This run uses the ASAP7 PDK with modified .lib files. The gates' delay, capacitance and power values were changed, so the results differ from those of the original ASAP7. The other PDK files (.lef, .gds, wire RC) are unchanged.

## src/rtl/cache_line_mover.sv

```systemverilog
// Cache block mover: optional dirty-victim writeback SRAM->memory, then refill memory->SRAM with critical-word forwarding.
// Define CACHE_LINE_MOVER_CRITICAL_WORD_FIRST_EN to start the refill at fill_word instead of word 0.
module cache_line_mover #(
    parameter int LANES       = 4,
    parameter int BLOCK_WORDS = 32,
    parameter int SRAM_AW     = 10
) (
    input  logic                           clk,
    input  logic                           rst,
    input  logic                           req,
    input  logic                           evict,
    input  logic [31:0]                    victim_addr,
    input  logic [31:0]                    fill_addr,
    input  logic [$clog2(BLOCK_WORDS)-1:0] fill_word,
    input  logic [SRAM_AW-1:0]             sram_base,
    output logic                           busy,
    output logic                           done,
    output logic                           crit_valid,
    output logic [8*LANES-1:0]             crit_data,
    output logic                           mem_ren,
    output logic                           mem_wen,
    output logic [31:0]                    mem_addr,
    output logic [8*LANES-1:0]             mem_din,
    input  logic [8*LANES-1:0]             mem_dout,
    input  logic                           mem_busy,
    output logic [8*LANES-1:0]             cell_din,
    output logic [LANES-1:0]               cell_sense_en,
    output logic [LANES-1:0]               cell_wen,
    output logic [SRAM_AW-1:0]             cell_addr,
    input  logic [8*LANES-1:0]             cell_dout
);

    localparam int DW = 8 * LANES;
    localparam int WW = $clog2(BLOCK_WORDS);

`ifdef CACHE_LINE_MOVER_CRITICAL_WORD_FIRST_EN
    localparam bit CWF_EN = 1'b1;
`else
    localparam bit CWF_EN = 1'b0;
`endif

    typedef enum logic [1:0] {
        IDLE = 2'd0,
        WB   = 2'd1,
        FILL = 2'd2,
        DONE = 2'd3
    } state_t;

    function automatic logic [31:0] word_off(input logic [WW-1:0] idx);
        word_off = 32'(idx) * 32'(LANES);
    endfunction

    function automatic logic [SRAM_AW-1:0] sram_at(input logic [SRAM_AW-1:0] base,
                                                   input logic [WW-1:0] idx);
        sram_at = base + SRAM_AW'(idx);
    endfunction

    function automatic logic [WW-1:0] fill_start(input logic [WW-1:0] fw);
        fill_start = CWF_EN ? fw : {WW{1'b0}};
    endfunction

    state_t              state_r;
    logic [31:0]         victim_r;
    logic [31:0]         fill_r;
    logic [WW-1:0]       fw_r;
    logic [SRAM_AW-1:0]  base_r;
    logic [WW-1:0]       rd_idx_r;
    logic                rd_en_r;
    logic                wen_r;
    logic                hold_valid_r;
    logic [DW-1:0]       hold_data_r;
    logic [WW-1:0]       fc_r;
    logic                ren_r;
    logic [31:0]         addr_r;
    logic                cwen_r;
    logic [SRAM_AW-1:0]  caddr_r;
    logic                crit_r;
    logic                busy_r;
    logic                done_r;

    logic                sense_fire_s;
    logic                wr_accept_s;
    logic                rd_accept_s;
    logic [WW-1:0]       fill_w_s;

    // SRAM reads are gated by the stall combinationally so a held write never has a second word racing behind it.
    assign sense_fire_s = (state_r == WB) & rd_en_r & ~mem_busy;
    assign wr_accept_s  = wen_r & ~mem_busy;
    assign rd_accept_s  = ren_r & ~mem_busy;
    assign fill_w_s     = fill_start(fw_r) + fc_r;

    assign busy          = busy_r;
    assign done          = done_r;
    assign crit_valid    = crit_r;
    assign crit_data     = crit_r ? mem_dout : {DW{1'b0}};
    assign mem_ren       = ren_r;
    assign mem_wen       = wen_r;
    assign mem_addr      = addr_r;
    assign mem_din       = !wen_r ? {DW{1'b0}} : (hold_valid_r ? hold_data_r : cell_dout);
    assign cell_din      = cwen_r ? mem_dout : {DW{1'b0}};
    assign cell_sense_en = {LANES{sense_fire_s}};
    assign cell_wen      = {LANES{cwen_r}};
    assign cell_addr     = caddr_r;

    // Move sequencer: state, word counters and all registered strobes.
    always_ff @(posedge clk or posedge rst) begin
        if (rst) begin
            state_r      <= IDLE;
            victim_r     <= 32'h0000_0000;
            fill_r       <= 32'h0000_0000;
            fw_r         <= {WW{1'b0}};
            base_r       <= {SRAM_AW{1'b0}};
            rd_idx_r     <= {WW{1'b0}};
            rd_en_r      <= 1'b0;
            wen_r        <= 1'b0;
            hold_valid_r <= 1'b0;
            hold_data_r  <= {DW{1'b0}};
            fc_r         <= {WW{1'b0}};
            ren_r        <= 1'b0;
            addr_r       <= 32'h0000_0000;
            cwen_r       <= 1'b0;
            caddr_r      <= {SRAM_AW{1'b0}};
            crit_r       <= 1'b0;
            busy_r       <= 1'b0;
            done_r       <= 1'b0;
        end else begin
            done_r <= 1'b0;
            crit_r <= 1'b0;
            cwen_r <= 1'b0;
            case (state_r)
                IDLE: begin
                    if (req) begin
                        victim_r <= victim_addr;
                        fill_r   <= fill_addr;
                        fw_r     <= fill_word;
                        base_r   <= sram_base;
                        busy_r   <= 1'b1;
                        if (evict) begin
                            state_r  <= WB;
                            rd_idx_r <= {WW{1'b0}};
                            rd_en_r  <= 1'b1;
                            caddr_r  <= sram_base;
                        end else begin
                            state_r <= FILL;
                            fc_r    <= {WW{1'b0}};
                            ren_r   <= 1'b1;
                            addr_r  <= fill_addr + word_off(fill_start(fill_word));
                        end
                    end
                end
                WB: begin
                    if (sense_fire_s) begin
                        wen_r        <= 1'b1;
                        hold_valid_r <= 1'b0;
                        addr_r       <= victim_r + word_off(rd_idx_r);
                        rd_idx_r     <= rd_idx_r + WW'(1);
                        caddr_r      <= sram_at(base_r, rd_idx_r + WW'(1));
                        rd_en_r      <= (rd_idx_r != WW'(BLOCK_WORDS - 1));
                    end else if (wr_accept_s) begin
                        // Last word accepted with nothing left to read: start the refill next cycle.
                        wen_r        <= 1'b0;
                        hold_valid_r <= 1'b0;
                        state_r      <= FILL;
                        fc_r         <= {WW{1'b0}};
                        ren_r        <= 1'b1;
                        addr_r       <= fill_r + word_off(fill_start(fw_r));
                    end else if (wen_r && !hold_valid_r) begin
                        hold_data_r  <= cell_dout;
                        hold_valid_r <= 1'b1;
                    end
                end
                FILL: begin
                    if (rd_accept_s) begin
                        cwen_r  <= 1'b1;
                        caddr_r <= sram_at(base_r, fill_w_s);
                        crit_r  <= (fill_w_s == fw_r);
                        fc_r    <= fc_r + WW'(1);
                        if (fc_r == WW'(BLOCK_WORDS - 1)) begin
                            ren_r <= 1'b0;
                        end else begin
                            addr_r <= fill_r + word_off(fill_w_s + WW'(1));
                        end
                    end else if (cwen_r && !ren_r) begin
                        state_r <= DONE;
                        done_r  <= 1'b1;
                    end
                end
                DONE: begin
                    state_r <= IDLE;
                    busy_r  <= 1'b0;
                end
                default: begin
                    state_r <= IDLE;
                    busy_r  <= 1'b0;
                end
            endcase
        end
    end

endmodule

```

## config.mk

```make
export PLATFORM = asap7
export DESIGN_NAME = cache_line_mover
export DESIGN_NICKNAME = d
export VERILOG_FILES = /design/src/rtl/cache_line_mover.sv
export SDC_FILE = /design/constraint.sdc
export NUM_CORES = 1
export LEC_CHECK = 0
export BUFFER_PORTS_ARGS = -buffer_cell BUFx4_ASAP7_75t_R
export CAP_MARGIN = 40
export CORE_MARGIN = 0.5
export CORE_UTILIZATION = 40
export CORNER = WC
export DETAILED_ROUTE_END_ITERATION = 10
export GPL_ROUTABILITY_DRIVEN = 0
export PLACE_DENSITY_LB_ADDON = 0.08
export SLEW_MARGIN = 20
export SYNTH_ARGS = -nofsm -noshare
export SYNTH_HDL_FRONTEND = slang
export SYNTH_SLANG_ARGS = --single-unit
export WC_NLDM_LIB_FILES = /design/modified/asap7sc7p5t_AO_RVT_SS_nldm_211120.lib /design/modified/asap7sc7p5t_INVBUF_RVT_SS_nldm_220122.lib /design/modified/asap7sc7p5t_OA_RVT_SS_nldm_211120.lib /design/modified/asap7sc7p5t_SIMPLE_RVT_SS_nldm_211120.lib /design/modified/asap7sc7p5t_SEQ_RVT_SS_nldm_220123.lib
```

## constraint.sdc

```tcl
# times in ps, capacitances in fF
create_clock -name clk -period 910 [get_ports clk]
set_clock_uncertainty 5 [all_clocks]
set_input_delay 91 -clock clk [delete_from_list [all_inputs] [get_ports clk]]
set_output_delay 91 -clock clk [all_outputs]
set_load 2 [all_outputs]
```

## asap7_excerpts/config.mk

```make
# Excerpt of asap7/config.mk
# A value set with ?= is a default, which the design's own settings replace.
export DONT_USE_CELLS          = *x1p*_ASAP7* *xp*_ASAP7*
export DONT_USE_CELLS          += SDF* ICG*
export IO_PLACER_H             ?= M4
export IO_PLACER_V             ?= M5
export PLACE_DENSITY ?= 0.60
export MIN_ROUTING_LAYER       ?= M2
export MIN_CLK_ROUTING_LAYER   ?= M4
export MAX_ROUTING_LAYER       ?= M7
```

## asap7_excerpts/tech.lef

```lef
# Excerpt of asap7/lef/asap7_tech_1x_201209.lef
LAYER M2
  TYPE ROUTING ;
  DIRECTION HORIZONTAL ;
  WIDTH 0.018 ;
  PITCH 0.045 0.036 ;
END M2
LAYER M3
  TYPE ROUTING ;
  DIRECTION VERTICAL ;
  PITCH 0.036 ;
  WIDTH 0.018 ;
END M3
LAYER M4
  TYPE ROUTING ;
  DIRECTION HORIZONTAL ;
  PITCH 0.048 ;
  WIDTH 0.024 ;
END M4
LAYER M5
  TYPE ROUTING ;
  DIRECTION VERTICAL ;
  PITCH 0.048 ;
  WIDTH 0.024 ;
END M5
LAYER M6
  TYPE ROUTING ;
  DIRECTION HORIZONTAL ;
  PITCH 0.064 ;
  WIDTH 0.032 ;
END M6
LAYER M7
  TYPE ROUTING ;
  DIRECTION VERTICAL ;
  PITCH 0.064 ;
  WIDTH 0.032 ;
  TYPE ROUTING ;
  DIRECTION VERTICAL ;
END M7
# Excerpt of asap7/lef/asap7sc7p5t_28_R_1x_220121a.lef
SITE asap7sc7p5t
  CLASS CORE ;
  SIZE 0.054 BY 0.270 ;
END asap7sc7p5t
```

## asap7_excerpts/setRC.tcl

```tcl
# Excerpt of asap7/setRC.tcl
# kohm/um and fF/um, for estimates until the routed wires are extracted.
set_layer_rc -layer M2 -resistance 4.62311E-02 -capacitance 1.84542E-01
set_layer_rc -layer M3 -resistance 3.63251E-02 -capacitance 1.53955E-01
set_layer_rc -layer M4 -resistance 2.03083E-02 -capacitance 1.89434E-01
set_layer_rc -layer M5 -resistance 1.93005E-02 -capacitance 1.71593E-01
set_layer_rc -layer M6 -resistance 1.18619E-02 -capacitance 1.76146E-01
set_layer_rc -layer M7 -resistance 1.25311E-02 -capacitance 1.47030E-01
set_wire_rc -signal -resistance 3.23151E-02 -capacitance 1.73323E-01
set_wire_rc -clock -resistance 5.13971E-02 -capacitance 1.44549E-01
```

## asap7_excerpts/modified/cells.lib

```liberty
/* modified .lib (not the original values) */
/* An excerpt, not the whole library; the values are the modified ones that the flow read. It holds,
   for a selection of cell families, the type with the most instances after synthesis (run 1). It
   also covers part of the worst setup path after synthesis (run 1). Some of that path's arcs have
   their delay table, with only the index points near the path's slews and loads. Where several
   tables fit an arc's edges, the slowest sets its delay; tables that set no delay on this path are
   left out. Further tables are examples, with their first few index points only. All files have the
   units and conditions of the first. Everything else is left out. */
/* /design/modified/asap7sc7p5t_AO_RVT_SS_nldm_211120.lib (modified) */
library (asap7sc7p5t_AO_RVT_SS_nldm_211120) {
  delay_model : table_lookup;
  capacitive_load_unit (1,ff);
  leakage_power_unit : "1pW";
  time_unit : "1ps";
  voltage_unit : "1V";
  nom_voltage : 0.63;
  lu_table_template (delay_template_7x7_x1) {
    variable_1 : input_net_transition;
    variable_2 : total_output_net_capacitance;
  }
  cell (AO21x1_ASAP7_75t_R) {
    area : 0.08748;
    leakage_power () {
      value : 1866.82;
    }
    pin (Y) {
      direction : output;
      function : "(A1 * A2) + (B)";
    }
    pin (A1) {
      direction : input;
      capacitance : 0.44762;
    }
    pin (A2) {
      direction : input;
      capacitance : 0.459579;
    }
    pin (B) {
      direction : input;
      capacitance : 0.460353;
    }
  }
  cell (AO221x1_ASAP7_75t_R) {
    area : 0.1458;
    pin (Y) {
      direction : output;
      function : "(A1 * A2) + (B1 * B2) + (C)";
      timing () {
        related_pin : "B2";
        timing_sense : positive_unate;
        timing_type : combinational;
        when : "(A1 * !A2 * B1 * !C)";
        cell_rise (delay_template_7x7_x1) {
          index_1 ("10, 20, 40");
          index_2 ("0.72, 1.44, 2.88");
          values ( \
            "39.8059, 46.5691, 58.3244", \
            "42.6178, 49.3683, 61.1418", \
            "48.299, 55.0574, 66.8306" \
          );
        }
      }
    }
    pin (A1) {
      direction : input;
      capacitance : 0.380325;
    }
    pin (A2) {
      direction : input;
      capacitance : 0.352061;
    }
    pin (B1) {
      direction : input;
      capacitance : 0.420781;
    }
    pin (B2) {
      direction : input;
      capacitance : 0.392423;
    }
    pin (C) {
      direction : input;
      capacitance : 0.389669;
    }
  }
}
/* /design/modified/asap7sc7p5t_INVBUF_RVT_SS_nldm_220122.lib (modified) */
library (asap7sc7p5t_INVBUF_RVT_SS_nldm_211120) {
  lu_table_template (delay_template_7x7_x1) {
    variable_1 : input_net_transition;
    variable_2 : total_output_net_capacitance;
  }
  cell (BUFx2_ASAP7_75t_R) {
    area : 0.0729;
    leakage_power () {
      value : 2564.82;
    }
    pin (Y) {
      direction : output;
      function : "A";
      timing () {
        related_pin : "A";
        timing_sense : positive_unate;
        timing_type : combinational;
        cell_rise (delay_template_7x7_x1) {
          index_1 ("20, 40, 80, 160");
          index_2 ("1.44, 2.88, 5.76, 11.52, 23.04");
          values ( \
            "26.6083, 31.3017, 39.9075, 56.5417, 89.4726", \
            "32.6648, 37.3764, 45.9902, 62.5497, 95.489", \
            "41.7352, 46.5795, 55.3062, 71.9825, 104.814", \
            "54.2284, 59.3691, 68.1622, 84.9389, 117.763" \
          );
        }
      }
    }
    pin (A) {
      direction : input;
      capacitance : 0.62806;
    }
  }
  cell (INVx1_ASAP7_75t_R) {
    area : 0.04374;
    leakage_power () {
      value : 586.941;
    }
    pin (Y) {
      direction : output;
      function : "!A";
      timing () {
        related_pin : "A";
        timing_sense : negative_unate;
        timing_type : combinational;
        cell_rise (delay_template_7x7_x1) {
          index_1 ("5, 10");
          index_2 ("0.72, 1.44");
          values ( \
            "8.44563, 12.4298", \
            "9.94968, 13.9613" \
          );
        }
      }
    }
    pin (A) {
      direction : input;
      capacitance : 0.596129;
    }
  }
}
/* /design/modified/asap7sc7p5t_OA_RVT_SS_nldm_211120.lib (modified) */
library (asap7sc7p5t_OA_RVT_SS_nldm_211120) {
  lu_table_template (delay_template_7x7_x1) {
    variable_1 : input_net_transition;
    variable_2 : total_output_net_capacitance;
  }
  power_lut_template (power_template_7x7_x1) {
    variable_1 : input_transition_time;
    variable_2 : total_output_net_capacitance;
  }
  cell (OA21x2_ASAP7_75t_R) {
    area : 0.10206;
    leakage_power () {
      value : 2370.9;
    }
    pin (Y) {
      direction : output;
      function : "(A1 * B) + (A2 * B)";
      timing () {
        related_pin : "A1";
        timing_sense : positive_unate;
        timing_type : combinational;
        cell_rise (delay_template_7x7_x1) {
          index_1 ("5, 10, 20");
          index_2 ("1.44, 2.88, 5.76");
          values ( \
            "25.3657, 30.2396, 38.7463", \
            "26.6519, 31.5324, 40.042", \
            "29.5518, 34.4091, 42.9251" \
          );
        }
      }
      internal_power () {
        related_pin : "B";
        when : "(!A1 * A2)";
        rise_power (power_template_7x7_x1) {
          index_1 ("5, 10, 20");
          index_2 ("1.44, 2.88");
          values ( \
            "0.105994, 0.11065", \
            "0.104511, 0.109003", \
            "0.102006, 0.106074" \
          );
        }
      }
    }
    pin (A1) {
      direction : input;
      capacitance : 0.425794;
    }
    pin (A2) {
      direction : input;
      capacitance : 0.450627;
    }
    pin (B) {
      direction : input;
      capacitance : 0.441235;
    }
  }
}
/* /design/modified/asap7sc7p5t_SIMPLE_RVT_SS_nldm_211120.lib (modified) */
library (asap7sc7p5t_SIMPLE_RVT_SS_nldm_211120) {
  lu_table_template (delay_template_7x7_x1) {
    variable_1 : input_net_transition;
    variable_2 : total_output_net_capacitance;
  }
  power_lut_template (power_template_7x7_x1) {
    variable_1 : input_transition_time;
    variable_2 : total_output_net_capacitance;
  }
  cell (AND2x2_ASAP7_75t_R) {
    area : 0.08748;
    leakage_power () {
      value : 1693.85;
    }
    pin (Y) {
      direction : output;
      function : "(A * B)";
      timing () {
        related_pin : "A";
        timing_sense : positive_unate;
        timing_type : combinational;
        cell_rise (delay_template_7x7_x1) {
          index_1 ("5, 10, 20");
          index_2 ("1.44, 2.88");
          values ( \
            "36.8311, 44.2161", \
            "38.6871, 46.0685", \
            "42.0967, 49.4551" \
          );
        }
      }
    }
    pin (A) {
      direction : input;
      capacitance : 0.55042;
    }
    pin (B) {
      direction : input;
      capacitance : 0.603177;
    }
  }
  cell (MAJx2_ASAP7_75t_R) {
    area : 0.13122;
    leakage_power () {
      value : 3928.35;
    }
    pin (Y) {
      direction : output;
      function : "(A * B) + (A * C) + (B * C)";
      timing () {
        related_pin : "C";
        timing_sense : positive_unate;
        timing_type : combinational;
        when : "(A * !B)";
        cell_rise (delay_template_7x7_x1) {
          index_1 ("20, 40, 80");
          index_2 ("2.88, 5.76, 11.52");
          values ( \
            "45.4281, 56.1182, 76.0826", \
            "50.9793, 61.6421, 81.5956", \
            "60.2011, 71.0399, 91.0934" \
          );
        }
      }
    }
    pin (A) {
      direction : input;
      capacitance : 0.639262;
    }
    pin (B) {
      direction : input;
      capacitance : 1.20316;
    }
    pin (C) {
      direction : input;
      capacitance : 1.01501;
    }
  }
  cell (NAND2x1_ASAP7_75t_R) {
    area : 0.08748;
    leakage_power () {
      value : 754.726;
    }
    pin (Y) {
      direction : output;
      function : "(!A) + (!B)";
      timing () {
        related_pin : "B";
        timing_sense : negative_unate;
        timing_type : combinational;
        cell_rise (delay_template_7x7_x1) {
          index_1 ("80, 160");
          index_2 ("1.44, 2.88, 5.76, 11.52");
          values ( \
            "51.499, 68.9394, 95.3474, 143.496", \
            "69.5292, 93.7086, 129.931, 183.872" \
          );
        }
      }
      internal_power () {
        related_pin : "B";
        rise_power (power_template_7x7_x1) {
          index_1 ("5, 10");
          index_2 ("0.72, 1.44");
          values ( \
            "0.109932, 0.113371", \
            "0.105417, 0.109723" \
          );
        }
      }
    }
    pin (A) {
      direction : input;
      capacitance : 1.01739;
    }
    pin (B) {
      direction : input;
      capacitance : 1.01689;
    }
  }
  cell (NOR2x1_ASAP7_75t_R) {
    area : 0.08748;
    leakage_power () {
      value : 1487.78;
    }
    pin (Y) {
      direction : output;
      function : "(!A * !B)";
      timing () {
        related_pin : "B";
        timing_sense : negative_unate;
        timing_type : combinational;
        cell_fall (delay_template_7x7_x1) {
          index_1 ("40, 80");
          index_2 ("0.72, 1.44");
          values ( \
            "18.332, 22.9635", \
            "24.8256, 31.3464" \
          );
        }
      }
    }
    pin (A) {
      direction : input;
      capacitance : 0.968411;
    }
    pin (B) {
      direction : input;
      capacitance : 0.984324;
    }
  }
  cell (OR3x1_ASAP7_75t_R) {
    area : 0.08748;
    leakage_power () {
      value : 1165.69;
    }
    pin (Y) {
      direction : output;
      function : "(A) + (B) + (C)";
      timing () {
        related_pin : "A";
        timing_sense : positive_unate;
        timing_type : combinational;
        cell_rise (delay_template_7x7_x1) {
          index_1 ("5, 10");
          index_2 ("0.72, 1.44, 2.88");
          values ( \
            "17.1332, 21.4737, 29.7909", \
            "18.6864, 23.0482, 31.4046" \
          );
        }
      }
    }
    pin (A) {
      direction : input;
      capacitance : 0.450327;
    }
    pin (B) {
      direction : input;
      capacitance : 0.41894;
    }
    pin (C) {
      direction : input;
      capacitance : 0.419368;
    }
  }
  cell (TIEHIx1_ASAP7_75t_R) {
    area : 0.04374;
    leakage_power () {
      value : 1.10595;
    }
    pin (H) {
      direction : output;
      function : "1";
    }
  }
  cell (XNOR2x2_ASAP7_75t_R) {
    area : 0.16038;
    leakage_power () {
      value : 2787.97;
    }
    pin (Y) {
      direction : output;
      function : "(A * B) + (!A * !B)";
      timing () {
        related_pin : "B";
        timing_sense : negative_unate;
        timing_type : combinational;
        when : "!A";
        cell_rise (delay_template_7x7_x1) {
          index_1 ("20, 40");
          index_2 ("1.44, 2.88, 5.76");
          values ( \
            "62.2186, 69.1737, 82.0023", \
            "69.699, 76.666, 89.6683" \
          );
        }
      }
    }
    pin (A) {
      direction : input;
      capacitance : 0.75784;
    }
    pin (B) {
      direction : input;
      capacitance : 0.721384;
    }
  }
}
/* /design/modified/asap7sc7p5t_SEQ_RVT_SS_nldm_220123.lib (modified) */
library (asap7sc7p5t_SEQ_RVT_SS_nldm_220123) {
  lu_table_template (delay_template_7x7) {
    variable_1 : input_net_transition;
    variable_2 : total_output_net_capacitance;
  }
  power_lut_template (passive_power_template_7x1) {
    variable_1 : input_transition_time;
  }
  cell (DFFASRHQNx1_ASAP7_75t_R) {
    area : 0.37908;
    leakage_power () {
      value : 3243.56;
    }
    pin (QN) {
      direction : output;
      function : "IQN";
      timing () {
        related_pin : "CLK";
        timing_sense : non_unate;
        timing_type : rising_edge;
        cell_fall (delay_template_7x7) {
          index_1 ("5, 10, 20");
          index_2 ("1.44, 2.88, 5.76");
          values ( \
            "111.226, 128.829, 154.311", \
            "113.524, 131.13, 156.595", \
            "118.085, 135.697, 161.173" \
          );
        }
      }
    }
    pin (CLK) {
      direction : input;
      capacitance : 0.47304;
      internal_power () {
        when : "(!D * !RESETN * !SETN * !QN)";
        rise_power (passive_power_template_7x1) {
          index_1 ("5, 10");
          values ( \
            "0.229249, 0.227552" \
          );
        }
      }
    }
    pin (D) {
      direction : input;
      capacitance : 0.575314;
    }
    pin (RESETN) {
      direction : input;
      capacitance : 0.767387;
    }
    pin (SETN) {
      direction : input;
      capacitance : 1.11879;
    }
    ff (IQN,IQNN) {
      clear : "!SETN";
      clocked_on : "CLK";
      next_state : "!D";
      preset : "!RESETN";
    }
  }
}
```

The following results are with the modified .lib, not the original.
== Use of the excerpt's cells after synthesis (run 1) ==
Instances and area
  DFFASRHQNx1: number 173, area of all instances 65.581 µm²
  NAND2x1: number 154, area of all instances 13.472 µm²
  OA21x2: number 134, area of all instances 13.676 µm²
  BUFx2: number 132, area of all instances 9.623 µm²
  INVx1: number 100, area of all instances 4.374 µm²
  AND2x2: number 83, area of all instances 7.261 µm²
  AO21x1: number 78, area of all instances 6.823 µm²
  OR3x1: number 56, area of all instances 4.899 µm²
  XNOR2x2: number 40, area of all instances 6.415 µm²
  AO221x1: number 16, area of all instances 2.333 µm²
  NOR2x1: number 14, area of all instances 1.225 µm²
  MAJx2: number 9, area of all instances 1.181 µm²
  TIEHIx1: number 1, area of all instances 0.044 µm²
  other types (23): number 241, area of all instances 28.956 µm²
  total: number 1231, area of all instances 165.862 µm²

== Worst setup path after synthesis (run 1), arc by arc ==
Ideal clock, no wire load.
Start of the path
  kind: register to register
  launch clock arrival: 0.0 ps
Arc by arc
  DFFASRHQNx1: arc CLK to QN, edge in and out rise to fall, input slew 0.0 ps, load 4.75 fF, arc delay 143.1 ps, output arrival 143.1 ps
  NAND2x1: arc B to Y, edge in and out fall to rise, input slew 96.2 ps, load 4.36 fF, arc delay 88.5 ps, output arrival 231.6 ps
  BUFx2: arc A to Y, edge in and out rise to rise, input slew 110.3 ps, load 5.83 fF, arc delay 60.4 ps, output arrival 291.9 ps
  BUFx2: arc A to Y, edge in and out rise to rise, input slew 43.5 ps, load 5.11 fF, arc delay 44.9 ps, output arrival 336.8 ps
  AO21x1: arc A1 to Y, edge in and out rise to rise, input slew 37.6 ps, load 2.11 fF, arc delay 48.1 ps, output arrival 384.9 ps
  FAx1: arc B to CON, edge in and out rise to fall, input slew 42.2 ps, load 2.20 fF, arc delay 50.5 ps, output arrival 435.4 ps
  FAx1: arc CI to CON, edge in and out fall to rise, input slew 70.8 ps, load 1.91 fF, arc delay 66.6 ps, output arrival 502.0 ps
  MAJx2: arc B to Y, edge in and out rise to rise, input slew 98.6 ps, load 1.02 fF, arc delay 62.3 ps, output arrival 564.3 ps
  MAJx2: arc C to Y, edge in and out rise to rise, input slew 20.3 ps, load 4.49 fF, arc delay 51.5 ps, output arrival 615.8 ps
  NOR2x1: arc B to Y, edge in and out rise to fall, input slew 43.7 ps, load 1.07 fF, arc delay 21.3 ps, output arrival 637.0 ps
  XNOR2x2: arc B to Y, edge in and out fall to rise, input slew 20.2 ps, load 0.39 fF, arc delay 57.2 ps, output arrival 694.3 ps
  AO221x1: arc B2 to Y, edge in and out rise to rise, input slew 18.5 ps, load 0.63 fF, arc delay 41.3 ps, output arrival 735.6 ps
  BUFx2: arc A to Y, edge in and out rise to rise, input slew 23.4 ps, load 0.58 fF, arc delay 24.8 ps, output arrival 760.4 ps
At the end point
  arrival time: 760.4 ps
  data required time: 864.0 ps
  path slack: 103.6 ps

The following results are with the modified .lib, not the original.
==> metrics, run 1 <==
crit-path cells INVx1, NAND2x1, OR3x1, INVx1, BUFx2, BUFx4; # IOs roughly 300; global-route wire length before repair roughly 6.7 mm; Design Area, Final between 200 and 250 µm²; crit-path most repeated cell INVx1; Rel. slew slack 22.8%; # rows 75; hpwl dp 3.11 mm; WL M3 between 2 and 2.5 mm; clock-pin slew on the worst setup and hold paths roughly 23 ps; startpoint types flip-flop; Gate Count Post-Synth ~1,200; Synth Warn # 1; busiest grt layer M2; GRT overflow 0; Synth Register Bits between 150 and 200; CTS tree done; Layout Nets 1,877; Max-Cap Viols 0; CTS H-tree depth 4; Final period util 94.3%; post-route ant nets 0; final setup violation count 0; Worst Max-Slew Pin Slew 247 ps; critical path class reg -> out; pin count of the biggest net entering global routing between 100 and 150; die width between 20 and 25 µm; fraction of layout cells with a size suffix above 1 between 40% and 50%; CP endpoint kind output pin; CP Max Fanout 18; Initial Util around 40%; vias in the first global route 12,100; Clk Latency, worst-skew pair ~120 ps; fmax 1170 MHz; VDD IR max roughly 0.0016 V; Layout fillers 2,297; synth top area cells DFFASRHQNx1 40%, OA21x2 8.2%, NAND2x1 8.1%; Slowest-stage cell, CP DFFASRHQNx1; M2 Use GR approximately 28%; synthesized area around 170 µm²; syn_area_per_cell ~0.13 µm²; Worst EP arrival ~760 ps; die area 456 µm²; Root Driver BUFx4; DR vias/cell around 7.2; final hold vios 0; TNS Setup 0 ps; Ant. Diodes 0; post-detailed-route wirelength per cell ~2.3 µm; Yosys cell types 36; CTS max path bufs 2; leading area contributor after synthesis DFFASRHQNx1; most common library cell in the layout ignoring fill and taps BUFx4; postcts setup bufs 0; WL M4 approximately 440 µm; min Tclk post-route 858 ps; Slew Viols, Final 0; Synth top area share approximately two fifths; DR pass1 iterations 6; power density over the cells 5810 nW/µm²; Crit path largest cell delay around 160 ps; wl on M2 1.73 mm; Hold Path Class in -> async; die height 21.4 µm; most frequent cells in the layout 299 x BUFx4, 173 x DFFASRHQNx1, 173 x TIEHIx1; routed wire length 4.39 mm; DRC Markers 0; RSZ-0062 raised after global routing false; Clock Sink Count approximately 170; Port-buffer cells about 300; leak pwr 2.59 µW; Seq/Total Area, Yosys between 30% and 40%; Layout area overhead 29.9%; Placed Area about 200 µm²; M3 Resource Use GR about 23%; total global-route track usage a little under an eighth; total power around 1300 µW; Core Box Area about 410 µm²; status completed; M4 usage about 3.4%; via count roughly 14,000; Critical Path RT about 810 ps; Num CTS Buffers 17; DRT iter0 DRCs 401
[cell usage after synthesis (all sizes together)]
cell type,count
INV,100
XOR2,14
AO211,1
BUF,133
OR3,56
OAI21,29
MAJ,9
AOI211,1
AOI21,10
OA21,134
OAI22,3
NAND2,154
AOI22,6
FA,4
OA211,56
AOI221,2
TIEHI,1
AND3,30
NOR2,14
OR5,6
AO221,16
AO22,2
AO21,78
AO32,8
OR4,19
AO222,5
OA222,4
XNOR2,42
AND2,83
AND4,3
DFFASRHQN,173
OA22,12
OR2,21
NOR3,2
[what timing repair did]
item	CTS	global route
endpoints found under the hold margin	157	0
hold buffers	112	0
gates resized for setup	0	0
[cell type report]
class                      instances  area (µm²)  share of cell area, %
timing repair buffer             436        42.3                   19.6
tie                              173        7.57                   3.51
sequential                       173        65.6                   30.4
tap                              150        4.37                   2.03
clock buffer                      24        4.71                   2.19
multi-input combinational        824        86.2                   40.0
inverter                         100        4.43                   2.06
clock inverter                     8       0.437                  0.203
[flip-flops by register name (all words and copies together), names as in the netlist, 5 cells and up]
name / flops
mem_addr: 32
victim_r: 32
fw_r: 5
hold_data_r: 32
fill_r: 32
cell_addr: 10
fc_r: 5
base_r: 10
rd_idx_r: 5
[cells by family (layout without fill, tap and decap cells)]
logic type,Yosys count,after routing,synth area share (%)
AND/OR/NAND/NOR,388,388,20.9
AO/OA/AOI/OAI,367,367,24.5
buffers and inverters,233,568,8.49
flip-flops,173,173,39.5
XOR/XNOR,56,56,5.43
adder cells (fa/ha/maj),13,13,1.20
other,1,173,0.0264
[final timing paths]
kind | from | end | slack [ps] | cells past startpoint
setup / recovery | state_r[0] | cell_sense_en[0] | 52 | 6
hold / removal | rst | victim_r[20] | 6 | 3
setup reg to reg | fc_r[1] | mem_addr[19] | 111 | 8
hold reg to reg | mem_addr[11] | mem_addr[11] | 98 | 1
max in group asynchronous | rst | base_r[2] | 622 | 6
min in group clk | fill_word[3] | fw_r[3] | 15 | 3
[critical path, delay by kind of cell, from the launching register on]
kind                   cells  cell delay, ps
buffers and inverters      4             340
flip-flops                 1             156
AND/OR/NAND/NOR            2             135
[metrics by stage]
stage	util (%)	instances	hold WS, ps	worst slack [ps]
after detailed placement	48.7	1738	99.8	127
after CTS	52.0	1882	6.81	52.1
after floorplan	-	1403	91.0	35.7
after global routing	52.4	1888	3.52	25.4
after global placement	48.7	1738	99.1	133
final	52.4	1888	5.84	52.0
[power breakdown]
group	internal, µW	total, µW	switching, µW	leakage [µW]
sequential	332	421	87.9	0.368
combinational	358	698	339	2.09
clock	61.3	132	70.6	0.135
[layer usage]
| metal | vias up | part of all wire, % |
|---|---|---|
| M2 | 7555 | 39 |
| M1 | 4960 | - |
| M3 | 884 | 48 |
| M5 | 0 | 2.3 |
| M7 | - | 0 |
| M6 | 0 | 0 |
| M4 | 152 | 10 |
(Power assumes the default switching activity.)
==> inputs of run 2 (changes only) <==
CORE_UTILIZATION = 45   (was 40)
clock period = 900 ps   (was 910 ps; I/O delays follow)
The following results are with the modified .lib, not the original.
==> metrics, run 2 (synthesized netlist as in run 1, its figures left out) <==
status completed; min Tclk post-route approximately 840 ps; fraction of power spent switching nets 39.8% (about the same); DRT iter0 DRCs 323 (-19%); Layout area overhead 29.4%; Worst Max-Slew Pin Slew 245 ps (-1.84 ps); Clk Latency, worst-skew pair 124 ps (about the same); Worst EP arrival 744 ps (-18 ps); final hold vios 0 (unchanged); Layout fillers 2,034 (-11%); power density over the cells 5860 nW/µm² (+0.93%); die height 20.2 µm (-5.5%); worst path bufs/invs 5 (+1); Rel. slew slack 23.4% (+0.57 points); clock-pin slew on the worst setup and hold paths 23 ps (about the same); pin count of the biggest net entering global routing 80 (-42%); most common library cell in the layout ignoring fill and taps BUFx4; DRC Markers 0 (unchanged); die area 408 µm² (-11%); Crit path largest cell delay 133 ps (-22 ps); CTS H-tree depth 4 (unchanged); DR pass1 iterations 4 (-2); total global-route track usage 12.0% (+0.46 points); delay-heaviest family, CP buffers and inverters; crit-path cells BUFx2, INVx1, NAND2x1, OR3x1, INVx1, BUFx2, BUFx4; # IOs 299 (unchanged); die width 20.2 µm (-5.5%); GRT overflow 0 (unchanged); # rows 70 (-6.7%); Gate power share 55.8% (about the same); Ant. Diodes 0 (unchanged); VDD IR max 0.00177 V (+9.9%); NetSw 500 µW (+0.58%); Clk pwr share 10.6% (about the same); hpwl dp 2.93 mm (-5.8%); startpoint types flip-flop; global-route wire length before repair 6.30 mm (-5.5%); Layout Nets 1,881 (+0.21%); via count 13,500 (-0.38%); Core Box Area 361 µm² (-12%); fmax 1190 MHz; Critical Path RT 805 ps (-9 ps); Root Driver BUFx4; Slowest-stage cell, CP DFFASRHQNx1; Hold Path Class in -> async; CTS max path bufs 2 (unchanged); Port-buffer cells 298 (unchanged); Core Util, Final 59.4% (+7.0 points); routed wire length 4.10 mm (-6.6%); vias in the first global route 11,900 (-1.5%); post-CTS resize count 0 (unchanged); Slew Viols, Final 0 (unchanged); CP Max Fanout 15 (-3); post-route ant nets 0 (unchanged); P_int 755 µW (+0.42%); Placed Area 200 µm² (about the same); fraction of layout cells with a size suffix above 1 48.9% (+0.29 points); Sequential Power Share 33.6% (about the same); Initial Util 45.9% (+5.6 points); leak pwr 2.56 µW (-1.0%); Num CTS Buffers 17 (unchanged); Final period util a little over 90%; RSZ-0062 raised after global routing false; Design Area, Final 215 µm² (-0.44%); final setup violation count 0 (unchanged); Max-Cap Viols 0 (unchanged); TNS Setup 0 ps (unchanged); most frequent cells in the layout 299 x BUFx4, 173 x DFFASRHQNx1, 173 x TIEHIx1; DR vias/cell 7.18 (about the same); CTS tree done; Clock Sink Count 173 (unchanged); post-detailed-route wirelength per cell 2.18 µm (-6.2%); CP endpoint kind output pin; critical path class reg -> out
## run 2: cell types whose count changed in the layout (fill, tap and decap cells not counted), moves of 2 or more
cell / change
BUFx10: -2
BUFx2: +3
BUFx24: -2
BUFx3: +2
BUFx5: +3
BUFx8: -2
INVx1: -4
INVx4: +3
## run 2: worst reg2reg max path, stage delays in order, from the launching register on
cell and delay, ps:
DFFASRHQNx1 133, BUFx2 63, INVx1 62, NAND2x1 38, OR3x1 96, AND2x2 116
AOI21x1 92, AND2x2 82, OA21x2 31, AO221x1 40
## run 2: final cells by class
class	count	area, µm²	share of cell area, %
sequential	173	65.6	30.6
multi-input combinational	824	86.2	40.2
clock buffer	22	4.36	2.03
clock inverter	8	0.671	0.313
tap	140	4.08	1.90
timing repair buffer	440	41.7	19.4
tie	173	7.57	3.53
inverter	100	4.43	2.07
## run 2: power by group through the flow
stage / Sequential, µW / Combinational (µW) / Clock (µW)
2_1_floorplan: 413 / 584 / 0
3_3_place_gp: 425 / 686 / 0
3_5_place_dp: 425 / 691 / 0
4_1_cts: 421 / 699 / 134
5_1_grt: 428 / 736 / 140
6_report: 422 / 702 / 133
## run 2: final timing paths
check | start | end | slack [ps] | cells past startpoint
worst min-delay path | rst | victim_r[22] | 11 | 3
worst max register to register | state_r[0] | cell_addr[5] | 102 | 9
worst min register to register | mem_addr[5] | mem_addr[5] | 98 | 1
max in group asynchronous | rst | base_r[6] | 641 | 6
worst max-delay path | state_r[0] | cell_sense_en[3] | 61 | 7
min in group clk | victim_addr[1] | victim_r[1] | 13 | 3
## run 2: per-layer routing
layer | share of wire, % | track usage (%) | wire length, µm | vias to the layer above
M1 | - | - | - | 4965
M2 | 40 | 30.9 | 1630 | 7410
M3 | 45 | 22.0 | 1850 | 978
M4 | 13 | 4.08 | 513 | 147
M5 | 2.6 | 2.53 | 108 | 0
M6 | 0 | 0 | 0 | 0
M7 | 0 | 0 | 0 | -
## run 2: what timing repair did
item	CTS	global route
endpoints found under the setup margin	0	0
endpoints found under the hold margin	142	0
setup buffers	0	0
hold buffers	112	0
## run 2: metrics by stage
stage               total power, µW  worst slack, ps  instances  hold slack (ps)
finish                         1260             61.1       1880             11.2
floorplan                       996             26.7       1403             90.6
CTS                            1250             61.3       1876             8.87
global route                   1300             32.1       1880             4.27
global placement               1110              128       1734             98.5
detailed placement             1120              110       1734             95.7
